`config.mk`:
```
export PLATFORM = asap7
export DESIGN_NAME = mem_access_stage_flat
export DESIGN_NICKNAME = d
export VERILOG_FILES = /design/src/rtl/mem_access_stage_if.sv /design/src/rtl/mem_access_stage.sv /design/src/flat_wrapper.sv
export SDC_FILE = /design/constraint.sdc
export NUM_CORES = 1
export LEC_CHECK = 0
export BUFFER_PORTS_ARGS = -buffer_cell BUFx2_ASAP7_75t_R
export CAP_MARGIN = 10
export CORE_ASPECT_RATIO = 0.75
export CORE_MARGIN = 1
export CORE_UTILIZATION = 35
export CORNER = TC
export CTS_CLUSTER_DIAMETER = 15
export DETAILED_ROUTE_END_ITERATION = 8
export GPL_TIMING_DRIVEN = 1
export PLACE_DENSITY_LB_ADDON = 0.1
export SLEW_MARGIN = 20
export SYNTH_ARGS = -nofsm -noshare
export SYNTH_HDL_FRONTEND = slang
export SYNTH_SLANG_ARGS = --single-unit
```
`constraint.sdc`:
```
# times in ps, capacitances in fF
create_clock -name clk -period 260 [get_ports clk]
set_clock_uncertainty 10 [all_clocks]
set_input_delay 26 -clock clk [delete_from_list [all_inputs] [get_ports clk]]
set_output_delay 26 -clock clk [all_outputs]
set_load 5 [all_outputs]
```
`src/rtl/mem_access_stage_if.sv`:
```
// Data-memory bus between the memory stage and the data memory.
// The master side issues req/we/addr/wdata; the slave side returns ack/rdata.
interface mem_access_stage_if #(
  parameter int DATA_W = 16
) ();
  logic              mem_req;
  logic              mem_we;
  logic [DATA_W-1:0] mem_addr;
  logic [DATA_W-1:0] mem_wdata;
  logic              mem_ack;
  logic [DATA_W-1:0] mem_rdata;

  modport master (
    output mem_req, mem_we, mem_addr, mem_wdata,
    input  mem_ack, mem_rdata
  );

  modport slave (
    input  mem_req, mem_we, mem_addr, mem_wdata,
    output mem_ack, mem_rdata
  );
endinterface

```
`src/rtl/mem_access_stage.sv`:
```
// Memory stage of the 16-bit pipelined processor.
// Non-memory instructions pass straight to the write-back registers in one
// cycle. Loads and stores are captured, issued over a req/ack bus of variable
// latency, and the upstream pipeline is stalled until the ack arrives.
// Optional feature: define MEM_TIMEOUT_EN to abort an access that has waited
// TIMEOUT cycles without ack (mem_err pulses for one cycle).
module mem_access_stage #(
  parameter int DATA_W  = 16,
  parameter int REG_W   = 3,
  parameter int TIMEOUT = 15
) (
  input  logic              clk,
  input  logic              rst,
  input  logic [DATA_W-1:0] ex_alu,
  input  logic [DATA_W-1:0] ex_data,
  input  logic [REG_W-1:0]  ex_wb,
  input  logic              ex_write_reg,
  input  logic              ex_load,
  input  logic              ex_mem_write,
  input  logic              ex_for_signal,
  mem_access_stage_if.master mem,
  output logic              stall_mem,
  output logic [DATA_W-1:0] wb_result,
  output logic [REG_W-1:0]  wb_dest,
  output logic              wb_write_reg,
  output logic              wb_for_signal,
  output logic              mem_err
);

  localparam logic [0:0] IDLE = 1'b0;
  localparam logic [0:0] WAIT = 1'b1;

  // The wait counter is 4 bits wide, so TIMEOUT must fit in it.
  if (TIMEOUT < 1 || TIMEOUT > 15) begin : g_bad_timeout
    $error("TIMEOUT must be in 1..15");
  end

  logic [0:0]        state_q, state_d;
  logic              req_q, req_d;
  logic              we_q, we_d;
  logic [DATA_W-1:0] addr_q, addr_d;
  logic [DATA_W-1:0] wdata_q, wdata_d;
  logic [REG_W-1:0]  hold_dest_q, hold_dest_d;
  logic              hold_wr_q, hold_wr_d;
  logic              hold_for_q, hold_for_d;
  logic [DATA_W-1:0] wb_res_q, wb_res_d;
  logic [REG_W-1:0]  wb_dest_q, wb_dest_d;
  logic              wb_wr_q, wb_wr_d;
  logic              wb_for_q, wb_for_d;

  logic memop;
  logic ack_seen;
  logic timeout_hit;

  // A load wins when both load and store are flagged.
  assign memop    = ex_load | ex_mem_write;
  assign ack_seen = mem.mem_ack & req_q;

`ifdef MEM_TIMEOUT_EN
  logic [3:0] cnt_q, cnt_d;
  logic       err_q;

  // Count WAIT cycles without ack; the 15th such cycle (count 14) is the abort cycle.
  assign timeout_hit = (state_q == WAIT) && !ack_seen && (cnt_q == 4'(TIMEOUT - 1));

  // Counter clears whenever idle so every access starts from zero.
  always_comb begin
    cnt_d = cnt_q;
    if (state_q == IDLE) begin
      cnt_d = 4'd0;
    end else if (!ack_seen) begin
      cnt_d = cnt_q + 4'd1;
    end
  end

  // Timeout counter and one-cycle error pulse.
  always_ff @(posedge clk or posedge rst) begin
    if (rst) begin
      cnt_q <= 4'd0;
      err_q <= 1'b0;
    end else begin
      cnt_q <= cnt_d;
      err_q <= timeout_hit;
    end
  end

  assign mem_err = err_q;
`else
  assign timeout_hit = 1'b0;
  assign mem_err     = 1'b0;
`endif

  // Next-state, bus capture, write-back selection and stall generation.
  always_comb begin
    state_d     = state_q;
    req_d       = req_q;
    we_d        = we_q;
    addr_d      = addr_q;
    wdata_d     = wdata_q;
    hold_dest_d = hold_dest_q;
    hold_wr_d   = hold_wr_q;
    hold_for_d  = hold_for_q;
    wb_res_d    = wb_res_q;
    wb_dest_d   = wb_dest_q;
    wb_wr_d     = wb_wr_q;
    wb_for_d    = wb_for_q;
    stall_mem   = 1'b0;

    case (state_q)
      IDLE: begin
        if (memop) begin
          stall_mem   = 1'b1;
          state_d     = WAIT;
          req_d       = 1'b1;
          we_d        = ~ex_load;
          addr_d      = ex_alu;
          wdata_d     = ex_data;
          hold_dest_d = ex_wb;
          hold_wr_d   = ex_write_reg;
          hold_for_d  = ex_for_signal;
          wb_wr_d     = 1'b0;
        end else begin
          wb_res_d  = ex_alu;
          wb_dest_d = ex_wb;
          wb_wr_d   = ex_write_reg;
          wb_for_d  = ex_for_signal;
        end
      end
      WAIT: begin
        if (ack_seen) begin
          // Stall drops in the ack cycle so upstream advances on this edge.
          state_d = IDLE;
          req_d   = 1'b0;
          if (!we_q) begin
            wb_res_d  = mem.mem_rdata;
            wb_dest_d = hold_dest_q;
            wb_wr_d   = hold_wr_q;
            wb_for_d  = hold_for_q;
          end else begin
            wb_wr_d = 1'b0;
          end
        end else if (timeout_hit) begin
          // Abandon the access; the instruction never writes back.
          state_d = IDLE;
          req_d   = 1'b0;
          wb_wr_d = 1'b0;
        end else begin
          stall_mem = 1'b1;
          wb_wr_d   = 1'b0;
        end
      end
      default: begin
        state_d = IDLE;
        req_d   = 1'b0;
        wb_wr_d = 1'b0;
      end
    endcase
  end

  // State, bus and write-back registers; reset abandons any access in flight.
  always_ff @(posedge clk or posedge rst) begin
    if (rst) begin
      state_q     <= IDLE;
      req_q       <= 1'b0;
      we_q        <= 1'b0;
      addr_q      <= '0;
      wdata_q     <= '0;
      hold_dest_q <= '0;
      hold_wr_q   <= 1'b0;
      hold_for_q  <= 1'b0;
      wb_res_q    <= '0;
      wb_dest_q   <= '0;
      wb_wr_q     <= 1'b0;
      wb_for_q    <= 1'b0;
    end else begin
      state_q     <= state_d;
      req_q       <= req_d;
      we_q        <= we_d;
      addr_q      <= addr_d;
      wdata_q     <= wdata_d;
      hold_dest_q <= hold_dest_d;
      hold_wr_q   <= hold_wr_d;
      hold_for_q  <= hold_for_d;
      wb_res_q    <= wb_res_d;
      wb_dest_q   <= wb_dest_d;
      wb_wr_q     <= wb_wr_d;
      wb_for_q    <= wb_for_d;
    end
  end

  assign mem.mem_req   = req_q;
  assign mem.mem_we    = we_q;
  assign mem.mem_addr  = addr_q;
  assign mem.mem_wdata = wdata_q;
  assign wb_result     = wb_res_q;
  assign wb_dest       = wb_dest_q;
  assign wb_write_reg  = wb_wr_q;
  assign wb_for_signal = wb_for_q;

endmodule

```
`src/flat_wrapper.sv`:
```
// flat-port wrapper written by rule: the top's interface ports become plain ports
module mem_access_stage_flat 
#(
  parameter int DATA_W  = 16,
  parameter int REG_W   = 3,
  parameter int TIMEOUT = 15
)
  (clk, rst, ex_alu, ex_data, ex_wb, ex_write_reg, ex_load, ex_mem_write, ex_for_signal, stall_mem, wb_result, wb_dest, wb_write_reg, wb_for_signal, mem_err, mem_mem_req, mem_mem_we, mem_mem_addr, mem_mem_wdata, mem_mem_ack, mem_mem_rdata);
  mem_access_stage_if #(.DATA_W(DATA_W)) mem_i ();
  input  logic clk;
  input  logic rst;
  input  logic [DATA_W-1:0] ex_alu;
  input  logic [DATA_W-1:0] ex_data;
  input  logic [REG_W-1:0] ex_wb;
  input  logic ex_write_reg;
  input  logic ex_load;
  input  logic ex_mem_write;
  input  logic ex_for_signal;
  output logic stall_mem;
  output logic [DATA_W-1:0] wb_result;
  output logic [REG_W-1:0] wb_dest;
  output logic wb_write_reg;
  output logic wb_for_signal;
  output logic mem_err;
  output wire logic [$bits(mem_i.mem_req)-1:0] mem_mem_req;
  output wire logic [$bits(mem_i.mem_we)-1:0] mem_mem_we;
  output wire logic [$bits(mem_i.mem_addr)-1:0] mem_mem_addr;
  output wire logic [$bits(mem_i.mem_wdata)-1:0] mem_mem_wdata;
  input wire logic [$bits(mem_i.mem_ack)-1:0] mem_mem_ack;
  input wire logic [$bits(mem_i.mem_rdata)-1:0] mem_mem_rdata;
  assign mem_mem_req = mem_i.mem_req;
  assign mem_mem_we = mem_i.mem_we;
  assign mem_mem_addr = mem_i.mem_addr;
  assign mem_mem_wdata = mem_i.mem_wdata;
  assign mem_i.mem_ack = mem_mem_ack;
  assign mem_i.mem_rdata = mem_mem_rdata;
  mem_access_stage #(.DATA_W(DATA_W), .REG_W(REG_W), .TIMEOUT(TIMEOUT)) u_core (.clk(clk), .rst(rst), .ex_alu(ex_alu), .ex_data(ex_data), .ex_wb(ex_wb), .ex_write_reg(ex_write_reg), .ex_load(ex_load), .ex_mem_write(ex_mem_write), .ex_for_signal(ex_for_signal), .mem(mem_i), .stall_mem(stall_mem), .wb_result(wb_result), .wb_dest(wb_dest), .wb_write_reg(wb_write_reg), .wb_for_signal(wb_for_signal), .mem_err(mem_err));
endmodule
```
==> results of run 1 <==
cells by family after synthesis:
logic type,Yosys count,share of synthesized area
other,2,0.00205
AND/OR/NAND/NOR,64,0.132
flip-flops,61,0.542
AO/OA/AOI/OAI,81,0.217
buffers and inverters,82,0.107
path summary, 6_finish.rpt:
kind                                            to  cells past startpoint               from
setup / recovery                         stall_mem                      4     u_core.state_q
hold / removal                 u_core.wb_result[7]                      4   mem_mem_rdata[7]
setup reg to reg               u_core.wb_result[5]                      5     u_core.state_q
hold reg to reg                  u_core.wb_dest[2]                      1  u_core.wb_dest[2]
max in group asynchronous  u_core.mem.mem_addr[10]                      5                rst
min in group asynchronous  u_core.mem.mem_wdata[4]                      5                rst
cell usage after synthesis:
cell,number
INVx1,61
AO221x1,20
OAI22x1,1
OAI21x1,5
AOI21x1,1
OR3x2,1
TIEHIx1,1
AND2x2,22
OA21x2,53
INVx2,1
DFFASRHQNx1,61
BUFx3,4
BUFx2,11
NAND2x1,39
INVx4,1
OR4x2,1
BUFx6f,4
AO21x1,1
OR3x1,1
TIELOx1,1
layout make-up:
type / count / area, µm²
clock buffer: 15 / 1.72
fill: 709 / 54.7
inverter: 63 / 2.83
multi-input combinational: 146 / 15.7
sequential: 61 / 23.1
tap: 70 / 2.04
tie: 62 / 2.71
timing repair buffer: 217 / 17.1
stage by stage:
| step | power (W) | setup TNS [ps] | hold WS [ps] |
|---|---|---|---|
| after floorplan | 0.00120 | 0 | 19.4 |
| after global placement | 0.00141 | 0 | 40.9 |
| after detailed placement | 0.00141 | 0 | 40.4 |
| after CTS | 0.00165 | -8.90 | 4.16 |
| after global routing | 0.00176 | -13.7 | 3.39 |
| final | 0.00170 | -4.14 | 6.59 |
metal layers:
metal,GRT usage,part of all wire,up-vias
M3,0.140,0.44,212
M1,-,-,1394
M6,0,0,0
M2,0.170,0.40,1954
M7,0,0,-
M5,0.0292,0.055,0
M4,0.0412,0.10,72
report_power, final:
part           internal, W  total (W)  leakage, nW  switching [W]
logic             0.000420   0.000910         36.9       0.000490
clock network     0.000118   0.000212         2.13      0.0000942
registers         0.000485   0.000575         11.4      0.0000899
total              0.00102    0.00170         50.5       0.000674
tightest hold or removal path, delay by kind of cell:
family | cells | cell delay, ps
AO/OA/AOI/OAI | 2 | 36
buffers and inverters | 1 | 15
AND/OR/NAND/NOR | 1 | 17
what timing repair did:
item / 4_1_cts / 5_1_grt
pin swaps: 2 / 1
setup buffers: 4 / 1
setup endpoints to repair: 1 / 40
endpoints found under the hold margin: 121 / 6
hold buffers: 79 / 1
resized for setup: 4 / 32
cloned: 0 / 7
==> results.toml, run 1 <==
[run_status]
status = "finished with violations"
violations = "setup timing"

[die]
start_util = 0.356
dieArea_um2 = 171
die_x_um = 14.7
rows = 35
io_pins = 115
die_h_um = 11.6
core-area_um2 = 120

[synth]
synth_area_per_cell_um2 = 0.147
ys_ff_latch = 61
syn-instance-count = 290
synth_top_area_cell = "DFFASRHQNx1"
yosysWarnings = 1
ys_types = 20
synth_top_area_frac = 0.542
synth_area_leaders = "DFFASRHQNx1 (54%), OA21x2 (13%), NAND2x1 (8.0%)"
synth_seq_area_share = 0.542
netlist_area_um2 = 42.7

[grt]
grt_max_degree = 62
overflow = 0
grt_pass1_wl_um = 1650
grt_pass1_vias = 3514
grtUsageTotal = 0.0765

[setup_path]
crit_type = "flip-flop to primary output"
crit_buf_inv = 2
critical_path.max_stage_delay_ps = 71
worstSetupEndpointType = "primary output"
crit_fanout = 3
critPathLaunchType = "flip-flop"
cpMaxStageDelayCell = "DFFASRHQNx1"
critical-path-top-delay-family = "flip-flops"
crit_chain = "BUFx3 > OR3x1 > AND2x2 > BUFx6f"
cp.required_ps = 224
rrSetupSlack_ps = 6
cp.arrival_ps = 228

[timing]
setup_viol = 1
worst_slew_pin_slew_ps = 130
slew_viol_final = 0
setup_ws_ps = -4.14
fin_crit_ps = 264
grt_setup_unrepaired = "yes"
clock.fmax_ghz = 3.79
relSlewSlack = 0.594
hold_viol_final = 0
post-route-period-util = 1.02

[power]
cellLeakagePower_nw = 50.5
cellPowerDensity_mw_per_mm2 = 26000
irDropWorstVdd_mv = 4.67

[place]
gp_congestion = 0.526
placedInstanceArea_um2 = 55.3
dp_hpwl_um = 703
io_buffers = 113
post-place-ws_ps = 9.60
dp_cells = 527

[routing]
drc = 0
m3_length_um = 494
dr.pass1.iters = 4
post_drt_wl_per_cell_um = 1.76
avgViaCountPerCell = 5.73
wl_um = 1120
wl_m2_um = 447
ant_nets = 0
drt_iter0_drc = 85
m4_wirelength_um = 112
num_vias = 3632

[clock_network]
cts_tree = "done"
cts_buffers = 9
clock-sinks = 61
clockBufferDepth = 2
ctsRootBufferMaster = "BUFx4"
htree_levels = 3
clkTransAtPathRegs_ps = 21
clk_latency_ps = 61

[final_layout]
layout_common_cells = "BUFx2 (196), DFFASRHQNx1 (61), TIEHIx1 (61)"
finalInstanceArea_um2 = 65.2
final_common_cell = "BUFx2"
diodes = 0
finalNonFillerCells = 634
final_nets = 618
drive_above_1_share = 0.573
post-route-util = 0.544
syn_to_final_growth_pct = 52.9

[min_path]
hold_class = "primary input to flip-flop"

[run]
maxCapViolCount = 0
Note: power is estimated with default switching activity, not from simulation.
==> inputs of run 2 (changes only) <==
==> constraint.sdc (replaced) <==
# times in ps, capacitances in fF
create_clock -name clk -period 260 [get_ports clk]
set_clock_uncertainty 10 [all_clocks]
set_input_delay 39 -clock clk [delete_from_list [all_inputs] [get_ports clk]]
set_output_delay 39 -clock clk [all_outputs]
set_load 5 [all_outputs]
==> run 2 against run 1 <==
  * Total power shrank 2.1%
  * Global-route usage fell by 0.59 points
  * Sequential cell count unchanged
  * Routed wire length is 8.3% lower
  * Maximum frequency fell by 5.9%
  * Via count decreased by 3.8%
  * Sequential share of layout area up 1.6 points
  * Core utilization decreased by 2.4 points
  * Clock power is 2% lower
  * Largest cell class unchanged
  * Sequential power down 1%
  * Clock-buffer cell count decreased by 2
  * Critical path depth grew 1
  * The flow still finishes with violations (setup timing)
==> results.toml, run 2 (synthesized netlist as in run 1, its figures left out) <==
[run_status]
status = "finished with violations"
violations = "setup timing"

[final_layout]
post-route-util = 0.520
final_nets = 583
final_common_cell = "BUFx2"
layout_common_cells = "BUFx2 (153), DFFASRHQNx1 (61), TIEHIx1 (61)"
n_fill_cell = 687
syn_to_final_growth_pct = 46.2
diodes = 0
drive_above_1_share = 0.528

[clock_network]
clockBufferDepth = 2
clkTransAtPathRegs_ps = 21
cts_tree = "done"
clk_latency_ps = 61
cts_buffers = 9
clock-sinks = 61
ctsRootBufferMaster = "BUFx4"
htree_levels = 3

[min_path]
hold_class = "primary input to flip-flop"

[timing]
fin_crit_ps = 281
worst_slew_pin_slew_ps = 133
setup_ws_ps = -20.6
clock.fmax_ghz = 3.56
grt_setup_unrepaired = "yes"
hold_viol_final = 0
whs_ps = 2.63
relSlewSlack = 0.584
post-route-period-util = 1.08
slew_viol_final = 0
setup_viol = 19

[routing]
post_drt_wl_per_cell_um = 1.71
dr.pass1.iters = 4
wl_m2_um = 417
num_vias = 3494
avgViaCountPerCell = 5.82
routed.top_layer = "M5"
ant_nets = 0
m3_length_um = 449
m4_wirelength_um = 99
drt_iter0_drc = 91
wl_um = 1020
drc = 0

[place]
io_buffers = 113
gp_congestion = 0.529
dp_hpwl_um = 702
post-place-ws_ps = 10.4

[die]
die_h_um = 11.6
rows = 35
core-area_um2 = 120
die_x_um = 14.7
start_util = 0.356
dieArea_um2 = 171
io_pins = 115

[setup_path]
crit_fanout = 2
cp.arrival_ps = 232
crit_type = "flip-flop to primary output"
worstSetupEndpointType = "primary output"
cp.required_ps = 211
critPathLaunchType = "flip-flop"

[grt]
grt_pass1_wl_um = 1520
grt_max_degree = 62
grtUsageTotal = 0.0706
overflow = 0
grt_pass1_vias = 3234

[power]
cellPowerDensity_mw_per_mm2 = 26600
irDropWorstVdd_mv = 5.04
cellLeakagePower_nw = 48.9

[run]
maxCapViolCount = 0
## run 2: cell count changes in the layout (fill, tap and decap cells not counted), moves of 2 or more
cell and delta:
BUFx2 -43, NAND2x1 +10, NAND2x2 -10, BUFx3 +8
INVx3 +3, BUFx10 -2, BUFx12f +2, BUFx8 +2
## run 2: area by class of cell
type                            instances  area [µm²]  share of cell area
Sequential cell                        61        23.1               0.371
Multi-Input combinational cell        145        15.0               0.241
Timing Repair Buffer                  183        14.9               0.239
Inverter                               63        2.83              0.0453
Tie cell                               62        2.71              0.0435
Tap cell                               70        2.04              0.0327
Clock buffer                           13        1.52              0.0243
Clock inverter                          3       0.219             0.00351
## run 2: stage by stage
step	total power (W)	cells	setup TNS, ps	instance area [µm²]
2_1_floorplan	0.00120	350	0	45.3
3_5_place_dp	0.00141	526	0	55.2
4_1_cts	0.00163	585	-220	60.3
5_1_grt	0.00172	600	-318	62.4
3_3_place_gp	0.00140	526	0	55.2
6_report	0.00166	600	-209	62.4
## run 2: metal layers
layer,vias to the layer above,global-route usage
M2,1881,0.163
M6,0,0
M5,0,0.0277
M1,1323,-
M7,-,0
M4,79,0.0365
M3,211,0.124
## run 2: repair_timing
action / 4_1_cts / 5_1_grt
endpoints found under the setup margin: 1 / 46
setup buffers: 3 / 11
resized for setup: 8 / 14
pin swaps: 4 / 4
cloned: 0 / 4
hold buffers: 40 / 0
endpoints found under the hold margin: 52 / 0
## run 2: critical path, cell delays in order (launching register included)
cell         delay (ps)
DFFASRHQNx1          62
BUFx3                23
INVx2                 7
OR3x2                35
AND2x4               23
BUFx6f               19
## run 2: worst paths after layout
kind	from	end	slack, ps	cells after the start
setup / recovery	u_core.state_q	stall_mem	-21	5
hold / removal	ex_write_reg	u_core.wb_write_reg	3	4
setup reg to reg	u_core.state_q	u_core.wb_for_signal	-15	7
hold reg to reg	u_core.wb_dest[2]	u_core.wb_dest[2]	47	1
max in group asynchronous	rst	u_core.wb_for_signal	182	4
min in group asynchronous	rst	u_core.mem.mem_wdata[15]	8	4
## run 2: power by group
group	total [W]	switching, W	internal, W	leakage, nW
clock network	0.000207	0.0000988	0.000108	2.09
registers	0.000567	0.0000823	0.000485	11.4
logic	0.000886	0.000479	0.000407	35.4
total	0.00166	0.000660	0.00100	48.9
